**config.mk**
```make
export PLATFORM = asap7
export DESIGN_NAME = lookupflow_arbiter
export DESIGN_NICKNAME = d
export VERILOG_FILES = /design/src/rtl/lookupflow_pkg.sv /design/src/rtl/lookupflow_arbiter_rr.sv /design/src/rtl/lookupflow_arbiter.sv
export SDC_FILE = /design/constraint.sdc
export NUM_CORES = 1
export LEC_CHECK = 0
export BUFFER_PORTS_ARGS = -buffer_cell BUFx4_ASAP7_75t_R
export CAP_MARGIN = 15
export CORE_MARGIN = 0.5
export CORE_UTILIZATION = 40
export CORNER = TC
export DETAILED_ROUTE_END_ITERATION = 7
export HOLD_SLACK_MARGIN = 12.0
export PLACE_DENSITY = 0.81
export SLEW_MARGIN = 20
export SYNTH_ARGS = -nofsm -noshare
export SYNTH_HDL_FRONTEND = slang
export SYNTH_SLANG_ARGS = --single-unit
```
**constraint.sdc**
```tcl
# times in ps, capacitances in fF
create_clock -name sys_clk -period 338 [get_ports sys_clk]
set_clock_uncertainty 15 [all_clocks]
set_input_delay 16.9 -clock sys_clk [delete_from_list [all_inputs] [get_ports sys_clk]]
set_output_delay 16.9 -clock sys_clk [all_outputs]
set_load 2 [all_outputs]
```
**src/rtl/lookupflow_pkg.sv**
```systemverilog
// Shared constants, FSM state encoding and flow-key layout for the lookupflow
// arbiter and its users.
package lookupflow_pkg;

    localparam int LOOKUP_W = 116;

    // Flow-key field layout, LSB positions and widths.
    localparam int KEY_INGRESS_LSB = 112;
    localparam int KEY_INGRESS_W   = 4;
    localparam int KEY_SRCMAC_LSB  = 64;
    localparam int KEY_SRCMAC_W    = 48;
    localparam int KEY_DSTIP_LSB   = 32;
    localparam int KEY_DSTIP_W     = 32;
    localparam int KEY_SRCIP_LSB   = 0;
    localparam int KEY_SRCIP_W     = 32;

    typedef enum logic [1:0] {
        IDLE  = 2'd0,
        ISSUE = 2'd1,
        WAIT  = 2'd2,
        RESP  = 2'd3
    } state_t;

    function automatic logic [LOOKUP_W-1:0] make_key(
        input logic [KEY_INGRESS_W-1:0] ingress,
        input logic [KEY_SRCMAC_W-1:0]  srcmac,
        input logic [KEY_DSTIP_W-1:0]   dstip,
        input logic [KEY_SRCIP_W-1:0]   srcip
    );
        logic [LOOKUP_W-1:0] key;
        key = '0;
        key[KEY_INGRESS_LSB +: KEY_INGRESS_W] = ingress;
        key[KEY_SRCMAC_LSB  +: KEY_SRCMAC_W]  = srcmac;
        key[KEY_DSTIP_LSB   +: KEY_DSTIP_W]   = dstip;
        key[KEY_SRCIP_LSB   +: KEY_SRCIP_W]   = srcip;
        return key;
    endfunction

endpackage

```
**src/rtl/lookupflow_arbiter_rr.sv**
```systemverilog
// Combinational round-robin pick: first requesting index at or after the
// pointer, wrapping modulo N.
module rr_arbiter #(
    parameter int N  = 4,
    parameter int IW = (N > 1) ? $clog2(N) : 1
) (
    input  logic [N-1:0]  req_i,
    input  logic [IW-1:0] ptr_i,
    output logic [N-1:0]  grant_o,
    output logic [IW-1:0] idx_o,
    output logic          valid_o
);

    always_comb begin
        logic [IW-1:0] k;
        grant_o = '0;
        idx_o   = '0;
        valid_o = 1'b0;
        k       = '0;
        for (int i = 0; i < N; i++) begin
            k = (int'(ptr_i) + i >= N) ? IW'(int'(ptr_i) + i - N) : IW'(int'(ptr_i) + i);
            if (!valid_o && req_i[k]) begin
                valid_o    = 1'b1;
                idx_o      = k;
                grant_o[k] = 1'b1;
            end
        end
    end

endmodule

```
**src/rtl/lookupflow_arbiter.sv**
```systemverilog
// Shares one lookupflow engine between NPORT parsers: round-robin grant, one
// lookup in flight, response timeout, one-cycle hold-off after each answer.
module lookupflow_arbiter #(
    parameter int NPORT    = 4,
    parameter int LOOKUP_W = lookupflow_pkg::LOOKUP_W,
    parameter int TIMEOUT  = 16
) (
    input  logic                      sys_clk,
    input  logic                      sys_rst_n,
    input  logic [NPORT-1:0]          port_req,
    input  logic [NPORT*LOOKUP_W-1:0] port_data,
    output logic [NPORT-1:0]          port_ack,
    output logic [NPORT-1:0]          port_err,
    output logic [3:0]                port_fwd_port,
    output logic                      of_lookup_req,
    output logic [LOOKUP_W-1:0]       of_lookup_data,
    input  logic                      of_lookup_ack,
    input  logic                      of_lookup_err,
    input  logic [3:0]                of_lookup_fwd_port,
    output logic                      busy
);

    import lookupflow_pkg::*;

    localparam int             IDX_W    = (NPORT > 1) ? $clog2(NPORT) : 1;
    localparam logic [7:0]     CNT_LAST = 8'(TIMEOUT - 1);
    localparam logic [IDX_W-1:0] LAST_IDX = IDX_W'(NPORT - 1);

    state_t               state_q;
    logic [IDX_W-1:0]     rr_ptr_q;
    logic [IDX_W-1:0]     gnt_idx_q;
    logic [NPORT-1:0]     gnt_oh_q;
    logic [NPORT-1:0]     holdoff_q;
    logic [NPORT-1:0]     ack_q;
    logic [NPORT-1:0]     err_q;
    logic [3:0]           fwd_q;
    logic                 req_q;
    logic [LOOKUP_W-1:0]  key_q;
    logic [7:0]           cnt_q;

    logic [LOOKUP_W-1:0]  port_key [NPORT];
    logic [NPORT-1:0]     arb_grant;
    logic [IDX_W-1:0]     arb_idx;
    logic                 arb_valid;

    for (genvar i = 0; i < NPORT; i++) begin : g_key
        assign port_key[i] = port_data[i*LOOKUP_W +: LOOKUP_W];
    end

    // The port just answered is hidden for one IDLE cycle so it can drop req.
    rr_arbiter #(.N(NPORT), .IW(IDX_W)) u_rr (
        .req_i   (port_req & ~holdoff_q),
        .ptr_i   (rr_ptr_q),
        .grant_o (arb_grant),
        .idx_o   (arb_idx),
        .valid_o (arb_valid)
    );

    // NOTE: every register, the key included, is reset so all outputs read 0
    // during and straight after reset; non-blocking <= throughout, so each
    // branch sees the pre-edge value of every register.
    always_ff @(posedge sys_clk or negedge sys_rst_n) begin
        if (!sys_rst_n) begin
            state_q   <= IDLE;
            rr_ptr_q  <= '0;
            gnt_idx_q <= '0;
            gnt_oh_q  <= '0;
            holdoff_q <= '0;
            ack_q     <= '0;
            err_q     <= '0;
            fwd_q     <= '0;
            req_q     <= 1'b0;
            key_q     <= '0;
            cnt_q     <= '0;
        end else begin
            case (state_q)
                IDLE: begin
                    holdoff_q <= '0;
                    if (arb_valid) begin
                        gnt_idx_q <= arb_idx;
                        gnt_oh_q  <= arb_grant;
                        key_q     <= port_key[arb_idx];
                        req_q     <= 1'b1;
                        state_q   <= ISSUE;
                    end
                end
                ISSUE: begin
                    // An ack here cannot belong to this request; it is ignored.
                    req_q   <= 1'b0;
                    cnt_q   <= '0;
                    state_q <= WAIT;
                end
                WAIT: begin
                    if (of_lookup_ack) begin
                        ack_q   <= gnt_oh_q;
                        err_q   <= of_lookup_err ? gnt_oh_q : '0;
                        fwd_q   <= of_lookup_fwd_port;
                        state_q <= RESP;
                    end else if (cnt_q == CNT_LAST) begin
                        ack_q   <= gnt_oh_q;
                        err_q   <= gnt_oh_q;
                        fwd_q   <= '0;
                        state_q <= RESP;
                    end else begin
                        cnt_q <= cnt_q + 8'd1;
                    end
                end
                RESP: begin
                    ack_q     <= '0;
                    err_q     <= '0;
                    fwd_q     <= '0;
                    rr_ptr_q  <= (gnt_idx_q == LAST_IDX) ? '0 : gnt_idx_q + IDX_W'(1);
                    holdoff_q <= gnt_oh_q;
                    state_q   <= IDLE;
                end
                default: state_q <= IDLE;
            endcase
        end
    end

    assign port_ack       = ack_q;
    assign port_err       = err_q;
    assign port_fwd_port  = fwd_q;
    assign of_lookup_req  = req_q;
    assign of_lookup_data = key_q;
    assign busy           = (state_q != IDLE);

endmodule

```
# Word level (Yosys, flattened, before mapping)
# Index checks and enable logic that the tools add are counted.
# classes
add_sub_neg	9
order_cmp	13
eq_ne	9
mux	55
bitwise_logic	6
reduce_logical	21
# op_table
cell	count
$bmux W116 S2	1
$mux W116	2
$mux W4	10
$pmux W4 S2	4
$mux W2	12
$mux W8	2
$pmux W8 S2	1
$mux W1	13
$ge A3 B3 Y1 const B	4
$lt A2 B3 Y1 const B	4
$or A4 B4 Y4	3
$reduce_bool A2 Y1	5
$add A8 B1 Y8 const B	1
$bmux W1 S2	4
$demux W1 S2	4
$eq A8 B4 Y1 const B	1
$ge A2 B1 Y1 const B	4
$pmux W2 S4	1
$reduce_and A2 Y1	4
$sub A2 B1 Y2 const B	4
$logic_and A1 B1 Y1	7
$add A2 B2 Y3 const B	2
$eq A2 B2 Y1 const B	3
$ne A2 B2 Y1 const B	3
12 further kinds	14
# totals
ff_bits	151
out_inout_bits	130
wordCells	124

# Depth between registers and ports, before layout
# Gate-level depths: netlist of the first run.
# depth
depth_word	18
mapped_depth	9
ltp_nobuf	6

# Hierarchy
# Synthesis of the first run repeated with hierarchy kept, for this count alone.
# hier_totals
hier_cells	1341
hier_area_um2	159.943
# by_module_without_submodules
mod	n_inst	cells_each	area_each_um2	seq_area_each_um2
lookupflow_arbiter	1	1312	156.706	57.241
rr_arbiter	1	29	3.237	0.000

# Worst setup path before layout of the first run
# Ideal clock, no wire load.
# synth_timing
path_type	reg2reg
start	reg holdoff_q[3]
end	reg key_q[102] (netlist: of_lookup_data[102])
setup_time_ps	28.2
arrival_ps	304.9
path_slack_ps	-10.1
stages_incl_launch_ff	9
path_buffers	2
synth_period_minus_slack_ps	348.1
cell_sequence	DFFASRHQNx1 -> AND2x2 -> OR3x1 -> AOI22x1 -> OR2x2 -> BUFx3 -> BUFx3 -> AOI211x1 -> AOI221x1
# synth_between
elab_chain_len	18
word_cells_on_any_way	29
cone_classes	mux (19); bitwise (3); reduce/logical (7)
# synth_lines
item	line_no	text
from (decl)	lookupflow_arbiter.sv:33	logic [NPORT-1:0] holdoff_q;
from (signal assigned)	lookupflow_arbiter.sv:113	holdoff_q <= gnt_oh_q;
$not A4 Y4 *	lookupflow_arbiter.sv:52	.req_i (port_req & ~holdoff_q),
$and A4 B4 Y4 *	lookupflow_arbiter.sv:52	
$bmux W1 S2	lookupflow_arbiter_rr.sv:22	if (!valid_o && req_i[k]) begin
$mux W1 (not written as such)	lookupflow_arbiter_rr.sv:22	
$mux W1	lookupflow_arbiter_rr.sv:22	
$logic_not A1 Y1	lookupflow_arbiter_rr.sv:22	
$logic_and A1 B1 Y1	lookupflow_arbiter_rr.sv:22	
$mux W1	lookupflow_arbiter_rr.sv:22	
$logic_not A1 Y1	lookupflow_arbiter_rr.sv:22	
$logic_and A1 B1 Y1	lookupflow_arbiter_rr.sv:22	
$mux W1	lookupflow_arbiter_rr.sv:22	
$logic_not A1 Y1	lookupflow_arbiter_rr.sv:22	
$logic_and A1 B1 Y1	lookupflow_arbiter_rr.sv:22	
$mux W2	lookupflow_arbiter_rr.sv:22	
$not A2 Y3 (not written as such)	lookupflow_arbiter.sv:82	key_q <= port_key[arb_idx];
$bmux W116 S2	lookupflow_arbiter.sv:82	
$mux W116 (not written as such) (2 in a row)	lookupflow_arbiter.sv:82	
to (signal assigned)	lookupflow_arbiter.sv:82	
to (decl)	lookupflow_arbiter.sv:38	logic [LOOKUP_W-1:0] key_q;
# Mark *: on every way between the ends. The rest lies on a longest branch, timed or not. The select of a mux whose other input is x is not followed.
# A chain may end at the register's enable or synchronous reset.

# Worst setup path after layout of the first run
# layout_timing
start	reg rr_ptr_q[0]
end	reg key_q[79] (netlist: of_lookup_data[79])
# layout_between
elab_chain_len	18
word_cells_on_any_way	42
cone_classes	add/sub (7); order compare (4); mux (23); bitwise (1); reduce/logical (7)
# layout_lines
item	line_no	text
from (decl)	lookupflow_arbiter.sv:30	logic [IDX_W-1:0] rr_ptr_q;
from (signal assigned)	lookupflow_arbiter.sv:112	rr_ptr_q <= (gnt_idx_q == LAST_IDX) ? '0 : gnt_idx_q + IDX_W'(1);
branches (longest 18 deep; another with $add A2 B1 Y3)	-	
# Parallel ways; which one is timed is not known. The select of a mux whose other input is x is not followed.

==> results.json, run 1 <==
{
  "rsz0062_at_grt": "true",
  "final_cell_mix": "BUFx2, BUFx4, AO21x1",
  "die_w_um": 21.11,
  "io_buffers": 605,
  "clock_latency_ps": 88,
  "violations": "hold timing, setup timing",
  "grt_first_pass_wirelength_um": 9492,
  "grt_max_degree": 81,
  "worstSetupPathType": "reg2reg",
  "status": "finished, violations left",
  "required_ps": 390,
  "dr.pass1.iters": 5,
  "fin_nets": 3389,
  "drive_gt1_share_pct": 69.92,
  "cts_tree": "done",
  "utilization_pct": 78.84,
  "die-area_um2": 445.5,
  "power_density_mw_per_mm2": 17840,
  "hold_slack_ps": -17.95,
  "vias_per_cell": 7.534,
  "final_common_cell": "BUFx2",
  "cts.sink_count": 151,
  "setup_slack_ps": -25.02,
  "area_growth_pct": 95.17,
  "worst_ep_arrival_time_ps": 415,
  "wl_per_cell_um": 2.800,
  "p_leak_nw": 271.6,
  "syn_avg_cell_area_um2": 0.1329,
  "n_antenna_cell": 0,
  "synth_seq_area_share_pct": 35.40,
  "post-route-min-period_ps": 363.0,
  "syn_inst": 1217,
  "drc": 0,
  "path_max_fanout": 40,
  "yosysWarnings": 1,
  "hold_path.class": "in2reg",
  "gr-total-overflow": 0,
  "drt_iter0_drc": 741,
  "fmax_mhz": 2755,
  "rows": 74,
  "tightest_slew_ps": 244.7,
  "setup_viol_count_final": 109,
  "crit_path_end_kind": "register",
  "instances_no_fill": 3074,
  "critPathLaunchType": "register",
  "routed_wl_um": 8606,
  "hold_violations": 53,
  "fp.coreArea_um2": 400.3,
  "die_h_um": 21.11,
  "synth_cell_types": 33,
  "gr-usage-all-layers_pct": 16.69,
  "io_pins": 606,
  "cts_made_buffers": 17,
  "place_inst": 2081,
  "clkSlewWorstSetupHoldPaths_ps": 18,
  "initial_core_util_pct": 40.40,
  "dp_hpwl_um": 4374,
  "synth_area_um2": 161.7,
  "slew_headroom_pct": 23.53,
  "period_share_pct": 107.4,
  "vdd_ir_drop_max_mv": 6.993,
  "first_global_vias": 17881,
  "num_vias": 23158,
  "htree_levels": 4,
  "ys_ff_latch": 151,
  "maxSlewViolCount": 0,
  "drtAntennaViolNets": 0,
  "cap_violations": 0,
  "gp_congestion": 0.6255,
  "cts.root.buffer_cell": "BUFx4",
  "clockBufferDepth": 2
}
-- power breakdown --
part / internal (mW) / switching (mW)
combinational: 2.13 / 1.97
sequential: 0.877 / 0.142
clock: 0.269 / 0.241
total: 3.28 / 2.35
-- metal layers --
layer / vias to the layer above / wire length [um] / global-route usage, %
M3: 3259 / 4292 / 34.30
M4: 685 / 1591 / 8.173
M1: 7671 / - / -
M5: 10 / 657 / 5.382
M2: 11533 / 2061 / 33.68
M7: - / 0 / 0
M6: 0 / 2 / 0.3827
-- logic make-up after synthesis --
| group | Yosys count | share of synthesized area, % |
|---|---|---|
| AO/OA/AOI/OAI | 647 | 46.35 |
| XOR/XNOR | 4 | 0.3967 |
| buffers and inverters | 265 | 9.629 |
| flip-flops | 151 | 35.40 |
| other | 1 | 0.02705 |
| AND/OR/NAND/NOR | 149 | 8.196 |
-- metrics by stage --
step	setup TNS [ps]	worst slack, ps	instance area, um2	power, mW
after floorplan	-60.42	-3.350	168.4	3.444
after global placement	-478.4	-10.75	235.4	4.372
after detailed placement	-925.7	-16.53	235.4	4.409
after CTS	-517.3	-10.51	273.5	5.076
after global routing	-2251	-29.78	315.6	5.722
final	-1560	-25.02	315.6	5.629
-- critical path: stages (launching register included) --
cell         delay [ps]
DFFASRHQNx1          69
BUFx6f               27
AND3x1               20
AO221x1              36
AOI21x1              21
BUFx3                28
BUFx24               30
OA21x2               29
AO21x1               21
AO221x1              33
-- layout make-up --
class,count,area [um2]
repair buffers,1651,146.5
multi-input cells,800,89.32
fillers,1185,84.68
flip-flops and latches,151,57.24
tie cells,151,6.605
inverters,141,6.182
well taps,148,4.316
clock buffers,21,4.126
clock inverters,11,1.268
-- state kept, by name, summed over array words and instances (netlist names) --
| name | flops |
|---|---|
| state_q | 2 |
| rr_ptr_q | 2 |
| port_fwd_port | 4 |
| holdoff_q | 4 |
| of_lookup_req | 1 |
| gnt_idx_q | 2 |
| port_err | 4 |
| gnt_oh_q | 4 |
| of_lookup_data | 116 |
| cnt_q | 8 |
| port_ack | 4 |
-- what timing repair did --
action	4_1_cts	5_1_grt
hold endpoints to repair	247	118
setup buffers	1	13
pin swaps	28	24
setup endpoints to repair	116	120
hold buffers	424	514
cloned	1	8
resized for setup	27	33
-- Yosys cell counts --
library cell | n | area (um2)
AOI221x1 | 32 | 6.532
NOR2x1 | 6 | 0.5249
OR4x1 | 3 | 0.3062
NAND2x1 | 15 | 1.312
OAI22x1 | 8 | 1.166
OA21x2 | 180 | 18.37
BUFx2 | 105 | 7.655
DFFASRHQNx1 | 151 | 57.24
BUFx3 | 17 | 1.487
AND3x1 | 12 | 1.050
AO22x1 | 2 | 0.2624
OA211x2 | 70 | 8.165
AND2x2 | 98 | 8.573
AOI211x1 | 32 | 5.599
AOI21x1 | 36 | 4.199
OA31x2 | 1 | 0.2187
AO221x1 | 85 | 12.39
BUFx4f | 1 | 0.1166
BUFx6f | 1 | 0.1458
AND4x1 | 2 | 0.2041
XOR2x2 | 4 | 0.6415
AOI22x1 | 2 | 0.2916
AO32x1 | 3 | 0.3499
OAI21x1 | 4 | 0.4666
NOR2x2 | 1 | 0.1458
OR2x2 | 3 | 0.2624
AO211x2 | 1 | 0.2333
AO21x1 | 191 | 16.71
INVx1 | 141 | 6.167
AND3x2 | 1 | 0.1021
OR3x1 | 7 | 0.6124
TIEHIx1 | 1 | 0.04374
NAND3x1 | 1 | 0.1604
-- worst paths after layout --
path | start | to | slack (ps) | depth (start not counted)
setup / recovery | rr_ptr_q[0] | of_lookup_data[79] | -25 | 9
hold / removal | port_data[279] | of_lookup_data[47] | -18 | 4
setup reg to reg | rr_ptr_q[0] | of_lookup_data[79] | -25 | 9
hold reg to reg | port_ack[1] | port_ack[1] | 42 | 1
max in group asynchronous | sys_rst_n | of_lookup_data[98] | 222 | 5
min in group asynchronous | sys_rst_n | of_lookup_data[34] | 19 | 6
No activity file was read; power rests on OpenSTA's default activity.
==> inputs of run 2 (changes only) <==
--- a/config.mk
+++ b/config.mk
@@ -5,6 +5,7 @@
 export SDC_FILE = /design/constraint.sdc
 export NUM_CORES = 1
 export LEC_CHECK = 0
+export ABC_AREA = 1
 export BUFFER_PORTS_ARGS = -buffer_cell BUFx4_ASAP7_75t_R
 export CAP_MARGIN = 15
 export CORE_MARGIN = 0.5
@@ -12,7 +13,7 @@
 export CORNER = TC
 export DETAILED_ROUTE_END_ITERATION = 7
 export HOLD_SLACK_MARGIN = 12.0
-export PLACE_DENSITY = 0.81
+export PLACE_DENSITY = 0.79
 export SLEW_MARGIN = 20
 export SYNTH_ARGS = -nofsm -noshare
 export SYNTH_HDL_FRONTEND = slang
==> run 2 against run 1 <==
  * The flow still finishes with violations (hold timing, setup timing)
  * Largest cell class unchanged
  * Largest power group unchanged
  * Via count rose by 14%
  * Highest routed layer is now M7
  * Register-to-register slack got worse by 48 ps
  * Routed wire length rose by 18%
  * Synthesized cell count rose by 34%
==> results.json, run 2 <==
{
  "ff_latch_area_um2": 57.24,
  "crit_start": "rr_ptr_q[0]",
  "multi_input_area_um2": 115.3,
  "cap_violations": 0,
  "grt_first_pass_wirelength_um": 10890,
  "synth_area_um2": 190.7,
  "wl_per_cell_um": 2.692,
  "status": "finished, violations left",
  "hold_violations": 1,
  "synth.area.top_cells": "DFFASRHQNx1, OAI21x1, AOI21x1",
  "cp.depth": 15,
  "ys_async_sr_fraction_pct": 100.0,
  "nFillCells": 1312,
  "gr-total-overflow": 0,
  "rows": 80,
  "tns_ps": -7388,
  "worst_ep_arrival_time_ps": 453,
  "cpMostUsedCell": "OAI21x1",
  "die-area_um2": 521.5,
  "htree_levels": 4,
  "fmax_mhz": 2434,
  "ys_top_cells_by_count": "INVx1, AND2x2, OAI21x1",
  "synth_seq_area_share_pct": 30.01,
  "final_cell_mix": "BUFx2, BUFx4, INVx1",
  "grt_max_degree": 45,
  "hold_path.class": "in2reg",
  "cts_made_buffers": 17,
  "yosys.area.top_type": "DFFASRHQNx1",
  "routed_wl_um": 10180,
  "rsz0062_at_grt": "true",
  "drtAntennaViolNets": 0,
  "p_leak_nw": 329.7,
  "gp_congestion": 0.6184,
  "io_buffers": 605,
  "setup_viol_count_final": 123,
  "n_antenna_cell": 0,
  "synth_cell_types": 34,
  "die_h_um": 22.84,
  "max_stage_delay_ps": 65,
  "hold_slack_ps": -0.02805,
  "crit_family": "buffers and inverters",
  "drt_iter0_drc": 510,
  "cts.root.buffer_cell": "BUFx8",
  "crit_path_cell_trace": "BUFx3 -> INVx3 -> AOI21x1 -> NOR2x1 -> NOR2x1 -> OAI21x1 -> NOR2x2 -> OAI21x1 -> BUFx6f -> BUFx6f -> BUFx12f -> NAND2x1 -> OAI21x1 -> AOI21x1 -> NAND2x1",
  "synth-main-ff-cell": "DFFASRHQNx1",
  "maxSlewViolCount": 0,
  "io_pins": 606,
  "slew_headroom_pct": 68.78,
  "reg2reg_from": "rr_ptr_q[0]",
  "path_max_fanout": 16,
  "area_growth_pct": 95.91,
  "cts_tree": "done",
  "initial_core_util_pct": 40.58,
  "cpMaxStageDelayCell": "DFFASRHQNx1",
  "power_density_mw_per_mm2": 24320,
  "clkSlewWorstSetupHoldPaths_ps": 15,
  "vias_per_cell": 6.993,
  "vdd_ir_drop_max_mv": 13.49,
  "ys_ff_latch": 151,
  "worstSetupPathType": "reg2reg",
  "violations": "hold timing, setup timing",
  "tightest_slew_ps": 99.91,
  "dr.pass1.iters": 4,
  "die_w_um": 22.84,
  "utilization_pct": 79.49,
  "dp_hpwl_um": 4679,
  "cts.sink_count": 151,
  "yosysTopAreaCellShare_pct": 30.01,
  "clock_latency_ps": 83,
  "final_common_cell": "BUFx2",
  "period_share_pct": 121.5,
  "r2r_setup_slack_ps": -73,
  "synth.most_common_cell": "INVx1",
  "drc": 0,
  "fin_nets": 4085,
  "setup_slack_ps": -72.79,
  "num_vias": 26447,
  "fp.coreArea_um2": 470.1,
  "crit_path_end_kind": "register",
  "endpoint": "of_lookup_data[87]",
  "place_ws_ps": -71.13,
  "drive_gt1_share_pct": 62.48,
  "worstRegToRegCells": 15,
  "clockBufferDepth": 2,
  "required_ps": 380,
  "r2r-end": "of_lookup_data[87]",
  "post-route-min-period_ps": 410.8,
  "first_global_vias": 20673,
  "syn_inst": 1630,
  "yosysWarnings": 1,
  "largest_reg_flops": 116,
  "critPathLaunchType": "register",
  "crit_buf_inv": 5,
  "syn_avg_cell_area_um2": 0.1170,
  "gr-usage-all-layers_pct": 16.49
}
[run 2: cell count changes in the layout (fill, tap and decap cells not counted), moves of 103 or more]
| cell | previous run | this run |
|---|---|---|
| OA21x2 | 180 | 4 |
| NAND2x1 | 15 | 175 |
| AND3x1 | 11 | 120 |
| AO21x1 | 190 | 13 |
| AND2x2 | 95 | 200 |
| BUFx2 | 938 | 1156 |
| AOI21x1 | 36 | 200 |
| OAI21x1 | 4 | 221 |
| INVx1 | 140 | 243 |
[run 2: what timing repair did]
action / CTS / global route
cloned: 14 / 12
hold buffers: 524 / 632
resized for setup: 96 / 78
setup buffers: 7 / 4
setup endpoints to repair: 123 / 127
pin swaps: 22 / 48
hold endpoints to repair: 200 / 134
[run 2: metal layers]
layer / vias to the layer above / part of all wire, % / wire length (um) / GRT usage, %
M7: - / 0.20 / 20 / 0
M6: 8 / 0.049 / 5 / 0
M5: 16 / 9.2 / 933 / 5.726
M4: 871 / 16 / 1587 / 5.840
M3: 3230 / 51 / 5178 / 35.49
M2: 13359 / 24 / 2455 / 33.19
M1: 8963 / - / - / -
[run 2: power by group]
part	leakage (nW)	internal [mW]	switching [mW]
Sequential	25.7	0.896	0.130
Clock	10.7	0.396	0.271
Combinational	293	3.38	4.02
[run 2: worst min path at each step]
stage | from | to | slack (ps) | cells after the start
final | port_data[358] | of_lookup_data[10] | -0.03 | 6
after global routing | port_data[349] | of_lookup_data[1] | -4 | 6
after CTS | port_data[36] | of_lookup_data[36] | -38 | 4
after detailed placement | sys_rst_n | of_lookup_data[102] | 25 | 1
after global placement | sys_rst_n | of_lookup_data[102] | 25 | 1
after floorplan | sys_rst_n | cnt_q[0] | -19 | 0
[run 2: area by class of cell]
type	instances	share of cell area, %
Tie cell	151	1.768
Inverter	248	2.926
Timing Repair Buffer	1926	45.81
Clock buffer	21	1.623
Clock inverter	11	0.4409
Multi-Input combinational cell	1114	30.86
Tap cell	160	1.249
Sequential cell	151	15.32
[run 2: worst min-delay path, delay by kind of cell]
family / cells / cell delay (ps)
AO/OA/AOI/OAI: 1 / 13
buffers and inverters: 3 / 58
AND/OR/NAND/NOR: 2 / 25
[run 2: cells by family after synthesis]
logic type	count (synthesis)	share of synthesized area, %
XOR/XNOR	4	0.3363
AND/OR/NAND/NOR	658	30.68
other	1	0.02293
buffers and inverters	364	11.31
AO/OA/AOI/OAI	452	27.64
flip-flops	151	30.01
[run 2: metrics by stage]
| step | cells | instance area (um2) | hold slack, ps | power (mW) |
|---|---|---|---|---|
| after floorplan | 1780 | 201.0 | -19.26 | 5.781 |
| after global placement | 2557 | 268.1 | 24.98 | 6.766 |
| after detailed placement | 2557 | 268.1 | 24.79 | 6.821 |
| after CTS | 3134 | 321.6 | -38.26 | 8.173 |
| after global routing | 3782 | 373.7 | -4.266 | 9.247 |
| final | 3782 | 373.7 | -0.02805 | 9.087 |
==> inputs of run 3 (changes only) <==
--- a/config.mk
+++ b/config.mk
@@ -6,7 +6,7 @@
 export NUM_CORES = 1
 export LEC_CHECK = 0
 export ABC_AREA = 1
-export BUFFER_PORTS_ARGS = -buffer_cell BUFx4_ASAP7_75t_R
+export BUFFER_PORTS_ARGS = -buffer_cell BUFx2_ASAP7_75t_R
 export CAP_MARGIN = 15
 export CORE_MARGIN = 0.5
 export CORE_UTILIZATION = 40
@@ -14,6 +14,7 @@
 export DETAILED_ROUTE_END_ITERATION = 7
 export HOLD_SLACK_MARGIN = 12.0
 export PLACE_DENSITY = 0.79
+export RECOVER_POWER = 100
 export SLEW_MARGIN = 20
 export SYNTH_ARGS = -nofsm -noshare
 export SYNTH_HDL_FRONTEND = slang
==> run 3 against run 2 <==
  * The run still ends with hold timing, setup timing unresolved
  * Global-route usage decreased by 0.34 points
  * Clock power increased by 5.0%
  * Register-to-register slack worse by 18 ps
  * Worst setup slack worse by 18 ps
  * Critical path type unchanged
  * Largest power group unchanged
==> results.json, run 3 (same netlist as run 2, synthesis figures left out) <==
{
  "cts_tree": "done",
  "fp.coreArea_um2": 470.1,
  "post-route-min-period_ps": 428.4,
  "first_global_vias": 21011,
  "hold_end": "of_lookup_data[68]",
  "crit_family": "buffers and inverters",
  "die_w_um": 22.84,
  "gp_congestion": 0.6289,
  "final_common_cell": "BUFx2",
  "crit_buf_inv": 4,
  "wl_per_cell_um": 2.667,
  "setup_viol_count_final": 124,
  "final_area_um2": 362.0,
  "grt_max_degree": 50,
  "drive_gt1_share_pct": 62.67,
  "placed_cell_area_um2": 251.0,
  "initial_core_util_pct": 40.58,
  "tns_ps": -8307,
  "gr-total-overflow": 0,
  "dp_hpwl_um": 4584,
  "nFillCells": 1448,
  "io_buffers": 605,
  "power_density_mw_per_mm2": 25260,
  "crit_path_end_kind": "register",
  "max_stage_delay_ps": 64,
  "hold_violations": 62,
  "cap_violations": 0,
  "cts.root.buffer_cell": "BUFx8",
  "r2r_setup_slack_ps": -90,
  "worst_ep_arrival_time_ps": 467,
  "hold_path.class": "in2reg",
  "clkSlewWorstSetupHoldPaths_ps": 15,
  "num_vias": 26854,
  "setup_slack_ps": -90.35,
  "hp-start": "port_data[300]",
  "rsz0062_at_grt": "true",
  "worstSetupPathType": "reg2reg",
  "combPwrFrac_pct": 81.1,
  "drtAntennaViolNets": 0,
  "cts_made_buffers": 17,
  "finalPower_mw": 9.145,
  "area_growth_pct": 89.81,
  "switchingPower_mw": 4.436,
  "rows": 80,
  "required_ps": 376,
  "seqPwrFrac_pct": 11.3,
  "tightest_slew_ps": 282.9,
  "fin_nets": 4106,
  "drt_iter0_drc": 514,
  "grt_first_pass_wirelength_um": 10750,
  "clock_power_share_pct": 7.6,
  "routed_wl_um": 10140,
  "cpMaxStageDelayCell": "DFFASRHQNx1",
  "io_pins": 606,
  "clock_latency_ps": 95,
  "crit_path_cell_trace": "BUFx6f -> XNOR2x2 -> AOI21x1 -> BUFx3 -> OAI21x1 -> NOR2x2 -> OAI21x1 -> BUFx6f -> BUFx6f -> NAND2x1 -> OAI21x1 -> AOI21x1 -> NAND2x1",
  "drc": 0,
  "hold_slack_ps": -21.72,
  "critPathLaunchType": "register",
  "maxSlewViolCount": 0,
  "die-area_um2": 521.5,
  "dr.pass1.iters": 4,
  "status": "finished, violations left",
  "intPower_mw": 4.708,
  "hold_depth": 6,
  "p_leak_nw": 314.3,
  "sw_frac_of_total_pct": 48.51,
  "place_ws_ps": -76.01,
  "die_h_um": 22.84,
  "reg2reg_from": "rr_ptr_q[0]",
  "vdd_ir_drop_max_mv": 12.70,
  "fmax_mhz": 2335,
  "htree_levels": 4,
  "slew_headroom_pct": 11.58,
  "r2r-end": "of_lookup_data[16]",
  "worstRegToRegCells": 13,
  "gr-usage-all-layers_pct": 16.15,
  "instances_no_fill": 3803,
  "path_max_fanout": 19,
  "largest_reg_flops": 116,
  "violations": "hold timing, setup timing",
  "utilization_pct": 77.02,
  "cts.sink_count": 151,
  "final_cell_mix": "BUFx2, INVx1, OAI21x1",
  "n_antenna_cell": 0,
  "clockBufferDepth": 2,
  "place_inst": 2552,
  "period_share_pct": 126.7,
  "vias_per_cell": 7.061
}
-- run 3: metal layers --
metal,global-route usage (%),wire length [um],up-vias
M1,-,-,9006
M2,31.97,2435,13405
M3,35.12,5180,3458
M4,4.942,1531,967
M5,6.494,976,10
M6,0,1,8
M7,0,18,-
-- run 3: timing repair --
item	in CTS	in global routing
setup endpoints to repair	123	127
endpoints found under the hold margin	215	120
gates cloned	12	19
setup buffers	19	15
pin swaps	11	43
hold buffers	524	635
-- run 3: how the worst max path moves through the flow --
stage                      from                  to  depth (start not counted)
CTS                 rr_ptr_q[0]  of_lookup_data[74]                         13
detailed placement  rr_ptr_q[0]  of_lookup_data[21]                         10
global placement    rr_ptr_q[0]  of_lookup_data[42]                         10
global route        rr_ptr_q[0]  of_lookup_data[16]                         13
finish              rr_ptr_q[0]  of_lookup_data[16]                         13
floorplan           rr_ptr_q[0]  of_lookup_data[10]                         15
-- run 3: layout make-up --
class	instances	area (um2)	share of cell area (%)
clock inverters	3	0.2624	0.07249
clock buffers	29	7.246	2.002
multi-input cells	1114	115.0	31.75
repair buffers	1947	160.1	44.21
flip-flops and latches	151	57.24	15.81
tie cells	151	6.605	1.824
inverters	248	10.98	3.032
well taps	160	4.666	1.289
-- run 3: power groups by stage --
stage | Sequential, mW | Clock [mW] | Combinational [mW]
2_1_floorplan | 0.996 | 0 | 4.78
3_3_place_gp | 1.01 | 0 | 5.58
3_5_place_dp | 1.01 | 0 | 5.65
4_1_cts | 1.00 | 0.691 | 6.29
5_1_grt | 1.04 | 0.710 | 7.53
6_report | 1.03 | 0.699 | 7.41
-- run 3: worst min-delay path, cell delays in order --
cell and delay (ps):
BUFx2 15, BUFx2 18, BUFx2 17, AND2x2 20, OAI21x1 12, NAND2x1 7
